<file path="src/rtl/am_envelope_demod_pkg.sv">
// Shared definitions for the AM envelope demodulator.
//   MID_SCALE : midscale reference; the AM modulator uses the same 2047 baseline
//   RECT_W    : width of the rectified magnitude (saturated to 2047)
//   state_e   : demodulator FSM state codes (WARMUP / RUN)
//   abs_diff  : |a - b| for unsigned 12-bit operands
package am_envelope_demod_pkg;

  localparam logic [11:0] MID_SCALE = 12'd2047;
  localparam int          RECT_W    = 11;

  typedef enum logic {
    WARMUP = 1'b0,
    RUN    = 1'b1
  } state_e;

  function automatic logic [11:0] abs_diff(input logic [11:0] a, input logic [11:0] b);
    return (a > b) ? (a - b) : (b - a);
  endfunction

endpackage

</file>
<file path="src/rtl/am_envelope_demod_rectifier.sv">
// Stage 1 of the envelope demodulator: full-wave rectification about MID.
// Ports:
//   clk, rst   : clock, asynchronous active-low reset
//   en         : demod enable; low suppresses sample capture and clears rect_v
//   adc_in     : 12-bit offset-binary sample
//   adc_valid  : adc_in qualifier
//   rect       : |adc_in - MID| saturated to 2047 (registered)
//   sat        : set when the raw magnitude was 2048 (registered with rect)
//   rect_v     : adc_valid && en delayed one cycle; qualifies rect/sat
module am_envelope_demod_rectifier
  import am_envelope_demod_pkg::*;
#(
  parameter logic [11:0] MID = MID_SCALE
) (
  input  logic              clk,
  input  logic              rst,
  input  logic              en,
  input  logic [11:0]       adc_in,
  input  logic              adc_valid,
  output logic [RECT_W-1:0] rect,
  output logic              sat,
  output logic              rect_v
);

  logic [11:0] raw;
  logic        raw_sat;

  // Raw magnitude spans 0..2048; only 2048 exceeds the 11-bit range.
  assign raw     = abs_diff(adc_in, MID);
  assign raw_sat = (raw == 12'd2048);

  always_ff @(posedge clk or negedge rst) begin
    if (!rst) begin
      rect   <= '0;
      sat    <= 1'b0;
      rect_v <= 1'b0;
    end else begin
      rect_v <= adc_valid && en;
      if (adc_valid && en) begin
        rect <= raw_sat ? {RECT_W{1'b1}} : raw[RECT_W-1:0];
        sat  <= raw_sat;
      end
    end
  end

endmodule

</file>
<file path="src/rtl/am_envelope_demod.sv">
// AM envelope demodulator: rectify about midscale, integrate-and-dump over
// 2^LOG2_N valid samples, emit one 12-bit envelope sample per window.
// Build option: define AM_DEMOD_PEAK_EN to track the window maximum instead
// of the window mean (timing, FSM and clip behaviour unchanged).
// Ports:
//   clk, rst     : clock, asynchronous active-low reset
//   en           : enable; low flushes the window and returns to WARMUP
//   adc_in       : 12-bit offset-binary ADC sample
//   adc_valid    : adc_in qualifier, one sample per high cycle
//   demod_out    : recovered envelope {value[10:0],1'b0}, held between pulses
//   demod_valid  : one-cycle pulse when demod_out updates
//   clip         : window contained a saturated sample; qualified by demod_valid
//   fsm_state    : current FSM state, for observation
// Handshake: adc_valid is a pure qualifier (no backpressure); demod_valid is a
// single-cycle strobe and demod_out/clip are stable from it until the next one.
module am_envelope_demod
  import am_envelope_demod_pkg::*;
#(
  parameter int          LOG2_N = 6,
  parameter logic [11:0] MID    = MID_SCALE
) (
  input  logic        clk,
  input  logic        rst,
  input  logic        en,
  input  logic [11:0] adc_in,
  input  logic        adc_valid,
  output logic [11:0] demod_out,
  output logic        demod_valid,
  output logic        clip,
  output state_e      fsm_state
);

  localparam int ACC_W = RECT_W + LOG2_N;

  logic [RECT_W-1:0] rect;
  logic              sat;
  logic              rect_v;

  logic [ACC_W-1:0]  acc;
  logic [ACC_W-1:0]  acc_next;
  logic [LOG2_N-1:0] cnt;
  logic              clip_acc;
  logic              win_end;
  logic [RECT_W-1:0] window_val;

  logic [RECT_W-1:0] mean_q;
  logic              clip_q;
  logic              pulse_q;

  state_e state_q, state_d;

  am_envelope_demod_rectifier #(.MID(MID)) u_rect (
    .clk       (clk),
    .rst       (rst),
    .en        (en),
    .adc_in    (adc_in),
    .adc_valid (adc_valid),
    .rect      (rect),
    .sat       (sat),
    .rect_v    (rect_v)
  );

  assign win_end = rect_v && en && (cnt == {LOG2_N{1'b1}});

`ifdef AM_DEMOD_PEAK_EN
  // Running maximum held in the low bits of acc; upper bits stay zero.
  always_comb begin
    acc_next   = (ACC_W'(rect) > acc) ? ACC_W'(rect) : acc;
    window_val = acc_next[RECT_W-1:0];
  end
`else
  // The window sum includes the closing sample; >>LOG2_N leaves exactly RECT_W bits.
  always_comb begin
    acc_next   = acc + ACC_W'(rect);
    window_val = acc_next[ACC_W-1:LOG2_N];
  end
`endif

  // FSM: the first window after reset or enable only primes the pipeline.
  always_ff @(posedge clk or negedge rst) begin
    if (!rst) state_q <= WARMUP;
    else      state_q <= state_d;
  end

  always_comb begin
    state_d = state_q;
    if (!en)          state_d = WARMUP;
    else if (win_end) state_d = RUN;
  end

  assign fsm_state = state_q;

  // Accumulate / dump, then a result register and the output register.
  always_ff @(posedge clk or negedge rst) begin
    if (!rst) begin
      acc         <= '0;
      cnt         <= '0;
      clip_acc    <= 1'b0;
      mean_q      <= '0;
      clip_q      <= 1'b0;
      pulse_q     <= 1'b0;
      demod_out   <= '0;
      demod_valid <= 1'b0;
      clip        <= 1'b0;
    end else begin
      pulse_q <= 1'b0;
      if (!en) begin
        acc      <= '0;
        cnt      <= '0;
        clip_acc <= 1'b0;
      end else if (rect_v) begin
        if (win_end) begin
          acc      <= '0;
          cnt      <= '0;
          clip_acc <= 1'b0;
          if (state_q == RUN) begin
            mean_q  <= window_val;
            clip_q  <= clip_acc | sat;
            pulse_q <= 1'b1;
          end
        end else begin
          acc      <= acc_next;
          cnt      <= cnt + LOG2_N'(1);
          clip_acc <= clip_acc | sat;
        end
      end
      demod_valid <= pulse_q;
      if (pulse_q) begin
        demod_out <= {mean_q, 1'b0};
        clip      <= clip_q;
      end
    end
  end

endmodule

</file>
<file path="config.mk">
export PLATFORM = asap7
export DESIGN_NAME = am_envelope_demod
export DESIGN_NICKNAME = d
export VERILOG_FILES = /design/src/rtl/am_envelope_demod_pkg.sv /design/src/rtl/am_envelope_demod_rectifier.sv /design/src/rtl/am_envelope_demod.sv
export SDC_FILE = /design/constraint.sdc
export NUM_CORES = 1
export LEC_CHECK = 0
export ABC_CLOCK_PERIOD_IN_PS = 900
export BUFFER_PORTS_ARGS = -buffer_cell BUFx2_ASAP7_75t_R
export CELL_PAD_IN_SITES_DETAIL_PLACEMENT = 1
export CELL_PAD_IN_SITES_GLOBAL_PLACEMENT = 1
export CORE_ASPECT_RATIO = 0.5
export CORE_UTILIZATION = 55
export CORNER = WC
export CTS_BUF_LIST = BUFx4_ASAP7_75t_R BUFx8_ASAP7_75t_R
export CTS_CLUSTER_DIAMETER = 25
export DETAILED_ROUTE_END_ITERATION = 7
export GPL_ROUTABILITY_DRIVEN = 0
export PLACE_DENSITY_LB_ADDON = 0.1
export SETUP_SLACK_MARGIN = 30.0
export SLEW_MARGIN = 5
export SYNTH_ARGS = -nofsm -noshare
export SYNTH_HDL_FRONTEND = slang
export SYNTH_SLANG_ARGS = --single-unit
</file>
<file path="constraint.sdc">
# times in ps, capacitances in fF
create_clock -name clk -period 900 [get_ports clk]
set_clock_uncertainty 5 [all_clocks]
set_input_delay 180 -clock clk [delete_from_list [all_inputs] [get_ports clk]]
set_output_delay 180 -clock clk [all_outputs]
set_load 10 [all_outputs]
</file>
# Yosys cells after proc, flatten, opt, wreduce, memory -nomap -nowiden
# Index checks and enable logic that the tools add are counted.
[word_totals]
reg_bits = 64
wordCells = 44
[op_classes]
n_reduce_logical = 4
muxes = 17
n_lt_le_gt_ge = 1
eq_ne = 4
addsub = 4
n_bitwise = 1
[op_table]
columns = ["cell", "count"]
rows = [
  ["two-way mux 17 bit", 3],
  ["two-way mux 6 bit", 3],
  ["adder 17 x 11 -> 17 bit", 1],
  ["== test 12 bit, second input constant", 1],
  ["> comparator 12 x 11 -> 1 bit, second input constant", 1],
  ["two-way mux 12 bit", 1],
  ["subtractor 11 x 12 -> 12 bit, first input constant", 1],
  ["subtractor 12 x 11 -> 12 bit, second input constant", 1],
  ["two-way mux 11 bit", 1],
  ["two-way mux 1 bit", 9],
  ["adder 6 x 1 -> 6 bit, second input constant", 1],
  ["== test 6 bit, second input constant", 1],
  ["!= test 2 x 1 -> 1 bit, second input constant", 2],
  ["AND reduction 4 bit", 1],
  ["logical AND 1 bit", 3],
  ["bitwise OR 1 bit", 1],
]

# Logic depth before layout (Yosys ltp)
# Gate-level depths: netlist of the first run.
[depth]
depth_word = 5
ltp_mapped = 10
mapped_depth_nobuf = 9

# Hierarchy
# A second synthesis of the first run with hierarchy kept.
[hier_totals]
cells_unflattened = 379
area_unflattened_um2 = 56.031
[by_module_without_submodules]
columns = ["module", "cells_per_inst", "area_each_um2", "n_inst"]
rows = [
  ["am_envelope_demod", 304, 44.017, 1],
  ["am_envelope_demod_rectifier", 75, 12.014, 1],
]

# Worst setup path after synthesis of the first run
# No wires, ideal clock.
[synth_path]
path_kind = "register -> register"
start = "register u_rect.rect[2]"
end = "register mean_q[7]"
path_stages_with_launch = 10
arrival_time_ps = 556.0
required_ps = 884.4
path_buffers = 2
slack_ps = 328.4
synth_period_minus_slack_ps = 571.6
path_cell_list = "DFFASRHQNx1 > OA211x2 > OR5x1 > AO21x2 > AO21x2 > AO21x1 > BUFx6f > OR4x1 > OA211x2 > BUFx6f"
[synth_via]
elab_chain_len = 1
[synth_rtl]
columns = ["item", "line_no", "text"]
rows = [
  ["start, declared", "am_envelope_demod_rectifier.sv:20", "output logic [RECT_W-1:0] rect,"],
  ["start signal, assigned", "am_envelope_demod_rectifier.sv:40", "rect <= raw_sat ? {RECT_W{1'b1}} : raw[RECT_W-1:0];"],
  ["adder 17 x 11 -> 17 bit", "am_envelope_demod.sv:74", "acc_next = acc + ACC_W'(rect);"],
  ["end signal, assigned", "am_envelope_demod.sv:117", "mean_q <= window_val;"],
  ["end, declared", "am_envelope_demod.sv:46", "logic [RECT_W-1:0] mean_q;"],
]
# Every way passes these cells.
# A chain may end at the register's enable or synchronous reset.

# Final worst setup path of the first run
[layout_path]
start = "register u_rect.rect[2]"
end = "register acc[14]"
[layout_via]
elab_chain_len = 4
[layout_rtl]
columns = ["item", "line_no", "text"]
rows = [
  ["adder 17 x 11 -> 17 bit", "am_envelope_demod.sv:74", ""],
  ["two-way mux 17 bit", "am_envelope_demod.sv:112", "if (win_end) begin"],
  ["two-way mux 17 bit", "am_envelope_demod.sv:111", "end else if (rect_v) begin"],
  ["two-way mux 17 bit", "am_envelope_demod.sv:107", "if (!en) begin"],
  ["end signal, assigned", "am_envelope_demod.sv:122", "acc <= acc_next;"],
  ["end, declared", "am_envelope_demod.sv:39", "logic [ACC_W-1:0] acc;"],
]
# Every way passes these cells. The select of a mux whose other input is x is not followed.

==> out/metrics.yaml, run 1 <==
detailed_routing:
  drt-initial-drc-count: 110
  wirelength_um: 966
  ant_nets: 0
  vias_per_cell: 6.869
  wl_per_cell_um: 1.917
  dr.pass1.iters: 3
  m4RoutedLength_um: 77
  m3_length_um: 492
  routed-via-count: 3462
  wl_m2_um: 384
  drc: 0
die:
  die_w_um: 16.09
  io_pins: 31
  row_count: 25
  core_sq_um: 94.77
  die-area_sq_um: 145.5
  die_h_um: 9.045
  start_util_pct: 57.60
logic_synthesis:
  synth_area_leaders: "DFFASRHQNx1, NAND2x1, OA21x2"
  ys_seq_area_share_pct: 44.44
  yosysUniqueCellTypes: 41
  syn_inst: 365
  yosysMostFrequentCell: "DFFASRHQNx1"
  syn_area_per_cell_sq_um: 0.1496
  netlist_area_sq_um: 54.59
  synth_top_area_share_pct: 44.44
  synth_flop_cell: "DFFASRHQNx1"
  synth_common_cells: "DFFASRHQNx1, INVx1, NAND2x1"
  yosysTopAreaCell: "DFFASRHQNx1"
  async_flop_share_pct: 100.0
  ys.warnings.count: 1
  ys_ff_latch: 64
clock_tree:
  htreeDepth: 3
  clk_latency_ps: 91
  cts_buffer_depth: 2
  cts_resized: 0
  numCtsBuffers: 9
  cts.sinks: 64
  clkTransAtPathRegs_ps: 34
  cts_tree: "built"
  ctsHoldBuffers: 0
  cts_root_buffer: "BUFx4"
  cts_setup_buffers: 0
grt:
  grt_pass1_wl_um: 1598
  grt_pass1_vias: 3288
  track_usage_pct: 8.684
  grt.overflow.total: 0
  grt_max_degree: 41
setup_path:
  crit_required_ps: 955
  path_class: "reg -> reg"
  end_kind: "flip-flop"
  cp.arrival_ps: 635
  crit_path_max_fanout: 8
  timing.rr.end: "acc[14]"
  reg2reg_depth: 7
  worst_r2r_startpoint: "u_rect.rect[2]"
  r2r_setup_slack_ps: 320
  cp-start-kind: "flip-flop"
power_and_ir_drop:
  ir_drop_uv: 977.9
  leakagePower_nw: 534.6
  finalPower_mw: 0.2245
  powerDensity_nw_per_um2: 3694
sta:
  period_share_pct: 64.46
  grt_setup_unrepaired: "false"
  worst_slew_margin_rel_pct: 36.39
  drv_slew: 0
  period_needed_ps: 580.1
  setup_viol: 0
  setup_tns_ps: 0
  tightest_slew_ps: 203.5
  hold_viol: 0
  max_freq_ghz: 1.724
layout:
  post_route_cells_drive_above_1_share_pct: 33.04
  final_cells: 504
  area_growth_pct: 11.32
  antenna_cells: 0
  layout.nets: 466
worst_hold_path:
  hold-path-cell-count: 1
  worstHoldStart: "clip_q"
  worstHoldPathType: "reg -> reg"
  min_to: "clip_q"
placed_design:
  dp.cells: 488
  io_buffers: 29
  dp_hpwl_um: 754.2
run:
  maxCapViolCount: 0
status:
  status: "completed"
[through the flow]
step	setup slack, ps	hold WS (ps)	utilization (%)	instance area [sq um]
global placement	326.8	81.27	62.42	59.15
floorplan	328.4	77.20	-	57.34
global route	307.8	87.14	64.12	60.77
CTS	320.9	84.76	64.12	60.77
detailed placement	312.3	85.24	62.42	59.15
finish	319.9	83.23	64.12	60.77
[worst max-delay path, stage by stage, from the launching register on]
cell and delay (ps):
DFFASRHQNx1 129, OA211x2 70, OR5x1 81, AO21x2 52, AO21x2 46, AO21x1 64, OR4x2 80, AOI21x1 19
[worst max path at each step]
stage	start	to	slack, ps	cells past startpoint
floorplan	u_rect.rect[2]	mean_q[7]	328	9
global route	u_rect.rect[2]	acc[14]	308	7
detailed placement	en	u_rect.rect[8]	312	5
global placement	en	u_rect.rect[8]	327	5
CTS	u_rect.rect[2]	acc[14]	321	7
finish	u_rect.rect[2]	acc[14]	320	7
[routing by layer]
metal  vias to the layer above  share of wire [%]  track usage (%)
M7                           -                  0                0
M5                           0                1.1            1.745
M3                         155                 51            17.94
M6                           0                  0                0
M2                        1972                 40            19.53
M4                          11                8.0            2.899
M1                        1324                  -                -
[registers in the layout, indices dropped and copies added, names as in the netlist]
signal,count
acc,17
clip,1
clip_acc,1
clip_q,1
cnt,6
demod_out,11
demod_valid,1
fsm_state,1
mean_q,11
pulse_q,1
u_rect.rect,11
u_rect.rect_v,1
u_rect.sat,1
[layout make-up]
type / instances / area [sq um]
multi-input cells: 239 / 26.61
clock buffers: 10 / 1.094
inverters: 39 / 1.706
clock inverters: 6 / 0.5249
repair buffers: 31 / 2.274
fillers: 697 / 34.00
tie cells: 65 / 2.843
flip-flops and latches: 64 / 24.26
well taps: 50 / 1.458
[placed cells by master (no fill, tap or decap), types with 2 or more instances in the layout]
cell and n:
AND2x2 12, AND3x1 15, AND4x1 2, AO21x1 18
AO21x2 2, AO221x1 2, AO32x1 3, AOI211x1 2
AOI21x1 7, AOI22x1 6, BUFx2 30, BUFx4 9
DFFASRHQNx1 64, INVx1 39, INVx3 4, INVx6 2
MAJx2 7, NAND2x1 36, NOR2x1 9, OA211x2 6
OA21x2 29, OAI21x1 11, OAI22x1 5, OR2x2 9
OR3x1 12, OR4x1 2, OR4x2 3, TIEHIx1 64
XNOR2x1 2, XNOR2x2 17, XOR2x2 12
[power breakdown]
part / total [mW] / internal (mW) / switching, mW
clock network: 0.0452 / 0.0198 / 0.0254
logic: 0.0996 / 0.0547 / 0.0445
registers: 0.0797 / 0.0635 / 0.0161
[kinds of logic after synthesis]
kind of cell	count (synthesis)	share of synthesized area (%)
AND/OR/NAND/NOR	104	17.23
AO/OA/AOI/OAI	96	20.30
flip-flops	64	44.44
buffers and inverters	60	6.651
XOR/XNOR	31	9.161
adder cells (fa/ha/maj)	8	2.057
other	2	0.1603
Note: power is estimated with default switching activity, not from simulation.
==> run 2: changes to the inputs <==
- ABC_CLOCK_PERIOD_IN_PS: 900 -> 555
- CORE_UTILIZATION: 55 -> 51
- clock period: 900 -> 555 ps (I/O delays scaled with it)
==> run 2 against run 1 <==
Compared with the run above:
- critical path depth rose by 2
- core utilization decreased by 2.4 points
- combinational power up 81%
- total power grew 70%
- design area up 4.0%
- via count increased by 3.5%
- count of clock-buffer cells in the layout rose by 1
- first-iteration DRC count shrank 55%
- fmax rose by 8.7%
- largest cell class unchanged
- sequential power up 54%
- sequential share of layout area is 1.5 points lower
==> out/metrics.yaml, run 2 (synthesized netlist as in run 1, its figures left out) <==
status:
  status: "completed"  # unchanged
clock_tree:
  cts_buffer_depth: 2  # unchanged
  cts_root_buffer: "BUFx4"  # unchanged
  htreeDepth: 3  # unchanged
  cts_tree: "built"  # unchanged
  clk_latency_ps: 91  # about the same
  numCtsBuffers: 9  # unchanged
  cts.sinks: 64  # unchanged
  clkTransAtPathRegs_ps: 33  # was 34 ps
sta:
  drv_slew: 0  # unchanged
  hold_viol: 0  # unchanged
  worst_slew_margin_rel_pct: 20.96  # was 36.39%
  period_needed_ps: 533.8  # was 580.1 ps
  period_share_pct: 96.17  # was 64.46%
  setup_viol: 0  # unchanged
  max_freq_ghz: 1.874  # was 1.724 GHz
  grt_setup_unrepaired: "true"  # was false
  tightest_slew_ps: 252.9  # was 203.5 ps
power_and_ir_drop:
  pwr-share-clk_pct: 20.4  # was 20.1%
  leakagePower_nw: 570.8  # was 534.6 nW
  intPower_mw: 0.2370  # was 0.1380 mW
  switching_share_pct: 37.68  # was 38.27%
  ir_drop_uv: 1585  # was 977.9 uV
  combPwrFrac_pct: 47.3  # was 44.3%
  power_switching_mw: 0.1436  # was 0.08590 mW
  finalPower_mw: 0.3811  # was 0.2245 mW
  powerDensity_nw_per_um2: 6030  # was 3694 nW/um^2
  seqPwrFrac_pct: 32.2  # was 35.5%
layout:
  regMostFlops: "acc"  # unchanged
  antenna_cells: 0  # unchanged
  design_area_sq_um: 63.20  # was 60.77 sq um
  largest_register_ffs: 17  # unchanged
  final_cells: 533  # was 504
  area_growth_pct: 15.78  # was 11.32%
  fin_util_pct: 61.75  # was 64.12%
  post_route_cells_drive_above_1_share_pct: 37.42  # was 33.04%
  layout.nets: 493  # was 466
  layout_common_cells: "DFFASRHQNx1, TIEHIx1, BUFx2"  # was DFFASRHQNx1, TIEHIx1, INVx1
setup_path:
  cp.arrival_ps: 592  # was 635 ps
  crit_required_ps: 613  # was 955 ps
  crit_path_max_fanout: 3  # was 8
  path_class: "reg -> reg"  # unchanged
  cp-start-kind: "flip-flop"  # unchanged
  end_kind: "flip-flop"  # unchanged
placed_design:
  dp_hpwl_um: 755.2  # was 754.2 um
  dp.cells: 505  # was 488
  placed_area_sq_um: 60.32  # was 59.15 sq um
  io_buffers: 29  # unchanged
detailed_routing:
  drt-initial-drc-count: 49  # was 110
  vias_per_cell: 6.722  # was 6.869
  wl_per_cell_um: 1.874  # was 1.917 um
  drc: 0  # unchanged
  routed-via-count: 3583  # was 3462
  dr.pass1.iters: 4  # was 3
  ant_nets: 0  # unchanged
  wirelength_um: 999  # was 966 um
die:
  die-area_sq_um: 154.9  # was 145.5 sq um
  start_util_pct: 53.33  # was 57.60%
  row_count: 26  # was 25
  die_w_um: 16.63  # was 16.09 um
  io_pins: 31  # unchanged
  die_h_um: 9.316  # was 9.045 um
  core_sq_um: 102.4  # was 94.77 sq um
grt:
  track_usage_pct: 8.272  # was 8.684%
  grt_pass1_wl_um: 1654  # was 1598 um
  grt_pass1_vias: 3518  # was 3288
  grt_max_degree: 52  # was 41
  grt.overflow.total: 0  # unchanged
run:
  maxCapViolCount: 0  # unchanged
worst_hold_path:
  worstHoldPathType: "in -> async"  # was reg -> reg
[run 2: critical path, cell delays in order (launching register included)]
cell and delay [ps]:
DFFASRHQNx1 105, NOR2x1 36, FAx1 44, MAJx2 54, OA221x2 54, OA31x2 41, MAJx2 42, MAJx2 49
XNOR2x2 46, OA21x2 29
[run 2: what timing repair did]
item	4_1_cts	5_1_grt
resized for setup	3	1
endpoints found under the setup margin	6	9
pin swaps	5	4
setup buffers	8	4
hold buffers	0	0
[run 2: metrics by stage]
stage	setup TNS (ps)	setup WS [ps]	hold WS [ps]
6_report	0	21.25	41.30
5_1_grt	0	10.12	41.48
4_1_cts	0	19.27	52.24
3_5_place_dp	0	7.252	84.15
3_3_place_gp	0	21.97	81.34
2_1_floorplan	-5.689	-5.689	77.20
[run 2: path summary, 6_finish.rpt]
path / startpoint / to / slack, ps / cells past startpoint
worst max-delay path: acc[0] / mean_q[4] / 21 / 9
worst min-delay path: rst / u_rect.rect[3] / 41 / 1
worst max register to register: acc[0] / mean_q[4] / 21 / 9
worst min register to register: clip_q / clip_q / 82 / 1
max in group asynchronous: rst / u_rect.rect[1] / 368 / 2
min in group clk: adc_in[5] / u_rect.rect[5] / 59 / 3
[run 2: power groups by stage]
stage	Combinational (mW)	Clock, mW	Sequential [mW]
final	0.180	0.0778	0.123
after detailed placement	0.173	0	0.125
after global routing	0.188	0.0820	0.124
after CTS	0.178	0.0789	0.123
after floorplan	0.158	0	0.121
after global placement	0.169	0	0.125
[run 2: layout make-up]
cell class	instances	area, sq um
timing repair buffer	58	4.287
clock buffer	11	1.268
sequential	64	24.26
multi-input combinational	239	26.62
clock inverter	5	0.6707
tie	65	2.843
fill	737	39.15
inverter	39	1.735
tap	52	1.516
[run 2: metal layers]
layer  global-route usage, %  wire length, um  vias up
M6                         0                0        0
M3                     17.02              504      145
M4                     2.574               67       12
M7                         0                0        -
M2                     18.79              413     2048
M1                         -                -     1378
M5                     1.872               13        0
==> run 3: changes to the inputs <==
- ABC_CLOCK_PERIOD_IN_PS: 555 -> 625
- CORE_UTILIZATION: 51 -> 55
- clock period: 555 -> 625 ps (I/O delays scaled with it)
==> run 3 against run 2 <==
Compared with the run above:
- design area fell by 3.4%
- register-to-register slack gained 25 ps
- highest routed layer unchanged
- sequential cell count did not move
- critical endpoint is now acc[14]
- final cell count fell by 4.7%
- total power is 15% lower
- count of clock-buffer cells in the layout unchanged
==> out/metrics.yaml, run 3 (synthesized netlist as in run 1, its figures left out) <==
detailed_routing:
  wl_per_cell_um: 1.933  # was 1.874 um
  m3_length_um: 494  # was 504 um
  vias_per_cell: 6.854  # was 6.722
  wirelength_um: 982  # was 999 um
  ant_nets: 0  # unchanged
  wl_m2_um: 374  # was 413 um
  drc: 0  # unchanged
  routed-via-count: 3482  # was 3583
  drt-initial-drc-count: 101  # was 49
  dr.pass1.iters: 3  # was 4
  m4RoutedLength_um: 94  # was 67 um
clock_tree:
  htreeDepth: 3  # unchanged
  clkTransAtPathRegs_ps: 32  # was 33 ps
  ctsHoldBuffers: 0  # unchanged
  cts_buffer_depth: 2  # unchanged
  cts_tree: "built"  # unchanged
  cts_root_buffer: "BUFx4"  # unchanged
  cts.sinks: 64  # unchanged
  cts_setup_buffers: 0  # was 8
  cts_resized: 0  # was 3
  numCtsBuffers: 9  # unchanged
  clk_latency_ps: 92  # was 91 ps
setup_path:
  cp.arrival_ps: 633  # was 592 ps
  crit_required_ps: 679  # was 613 ps
  reg2reg_depth: 7  # was 9
  path_common_cell: "AO21x2"  # was MAJx2
  r2r_setup_slack_ps: 46  # was 21 ps
  path_class: "reg -> reg"  # unchanged
  crit_path_max_fanout: 8  # was 3
  timing.rr.end: "acc[14]"  # was mean_q[4]
  cp_cell_sequence: "OA211x2 > OR5x1 > AO21x2 > AO21x2 > AO21x1 > OR4x2 > AOI21x1"  # was NOR2x1 > FAx1 > MAJx2 > OA221x2 > OA31x2 > MAJx2 > MAJx2 > XNOR2x2 > OA21x2
  cp-start-kind: "flip-flop"  # unchanged
  max_stage_delay_ps: 129  # was 105 ps
  worst_r2r_startpoint: "u_rect.rect[2]"  # was acc[0]
  cp_slowest_cell: "DFFASRHQNx1"  # unchanged
  end_kind: "flip-flop"  # unchanged
placed_design:
  io_buffers: 29  # unchanged
  dp.cells: 492  # was 505
  dp_hpwl_um: 758.6  # was 755.2 um
  placed_area_sq_um: 59.46  # was 60.32 sq um
run:
  maxCapViolCount: 0  # unchanged
power_and_ir_drop:
  ir_drop_uv: 1620  # was 1585 uV
  finalPower_mw: 0.3225  # was 0.3811 mW
  leakagePower_nw: 537.9  # was 570.8 nW
  powerDensity_nw_per_um2: 5284  # was 6030 nW/um^2
layout:
  post_route_cells_drive_above_1_share_pct: 33.62  # was 37.42%
  regMostFlops: "acc"  # unchanged
  largest_register_ffs: 17  # unchanged
  antenna_cells: 0  # unchanged
  design_area_sq_um: 61.03  # was 63.20 sq um
  layout_common_cells: "DFFASRHQNx1, TIEHIx1, INVx1"  # was DFFASRHQNx1, TIEHIx1, BUFx2
  n_fill_cell: 689  # was 737
  final_cells: 508  # was 533
  layout.nets: 470  # was 493
  area_growth_pct: 11.80  # was 15.78%
sta:
  setup_viol: 0  # unchanged
  hold_viol: 0  # unchanged
  period_needed_ps: 578.6  # was 533.8 ps
  grt_setup_unrepaired: "false"  # was true
  tightest_slew_ps: 225.5  # was 252.9 ps
  setup_tns_ps: 0  # unchanged
  worst_slew_margin_rel_pct: 29.54  # was 20.96%
  fin_hold_ws_ps: 61.83  # was 41.30 ps
  max_freq_ghz: 1.728  # was 1.874 GHz
  period_share_pct: 92.57  # was 96.17%
  drv_slew: 0  # unchanged
die:
  row_count: 25  # was 26
  core_sq_um: 94.77  # was 102.4 sq um
  start_util_pct: 57.60  # was 53.33%
  die_h_um: 9.045  # was 9.316 um
  io_pins: 31  # unchanged
  die-area_sq_um: 145.5  # was 154.9 sq um
  die_w_um: 16.09  # was 16.63 um
worst_hold_path:
  worstHoldPathType: "in -> async"  # unchanged
status:
  status: "completed"  # unchanged
grt:
  grt_pass1_vias: 3408  # was 3518
  track_usage_pct: 8.988  # was 8.272%
  grt_pass1_wl_um: 1656  # was 1654 um
  grt.overflow.total: 0  # unchanged
  grt_max_degree: 49  # was 52
-- run 3: cell count changes in the layout (fill, tap and decap cells not counted) --
cell / delta
AO21x1: +1
AO21x2: -1
BUFx2: -21
BUFx3: -2
BUFx4: +1
BUFx8: -1
CKINVDCx5p33: -1
INVx1: +2
INVx3: -2
INVx4: +2
INVx6: -1
-- run 3: stage by stage --
stage	setup WS [ps]	util [%]
after floorplan	53.41	-
after global placement	62.89	62.74
after detailed placement	51.13	62.74
after CTS	47.86	64.40
after global routing	31.10	64.40
final	46.42	64.40
-- run 3: layout make-up --
type / count / area (sq um) / share of cell area (%)
Clock inverter: 5 / 0.3791 / 0.6211
Timing Repair Buffer: 35 / 2.581 / 4.228
Tap cell: 50 / 1.458 / 2.389
Sequential cell: 64 / 24.26 / 39.75
Inverter: 39 / 1.706 / 2.795
Clock buffer: 11 / 1.196 / 1.959
Tie cell: 65 / 2.843 / 4.658
Multi-Input combinational cell: 239 / 26.61 / 43.60
-- run 3: per-layer routing --
metal / share of wire [%] / vias to the layer above / GRT usage, %
M7: 0 / - / 0
M2: 38 / 1952 / 19.56
M1: - / 1331 / -
M5: 1.8 / 0 / 2.437
M4: 9.6 / 16 / 3.436
M6: 0 / 0 / 0
M3: 50 / 183 / 18.36
-- run 3: where the power goes --
group / total [mW] / internal (mW) / switching (mW)
sequential: 0.114 / 0.0915 / 0.0219
combinational: 0.145 / 0.0791 / 0.0658
clock: 0.0636 / 0.0291 / 0.0344
-- run 3: worst max-delay path by stage --
| stage | slack (ps) | to | start |
|---|---|---|---|
| finish | 46 | acc[14] | u_rect.rect[2] |
| global route | 31 | acc[14] | u_rect.rect[2] |
| CTS | 48 | acc[14] | u_rect.rect[2] |
| detailed placement | 51 | acc[14] | u_rect.rect[2] |
| global placement | 63 | acc[14] | u_rect.rect[2] |
| floorplan | 53 | mean_q[7] | u_rect.rect[2] |
-- run 3: critical path, delay by kind of cell, from the launching register on --
family,cells,cell delay [ps]
AO/OA/AOI/OAI,5,251
flip-flops,1,129
AND/OR/NAND/NOR,2,160
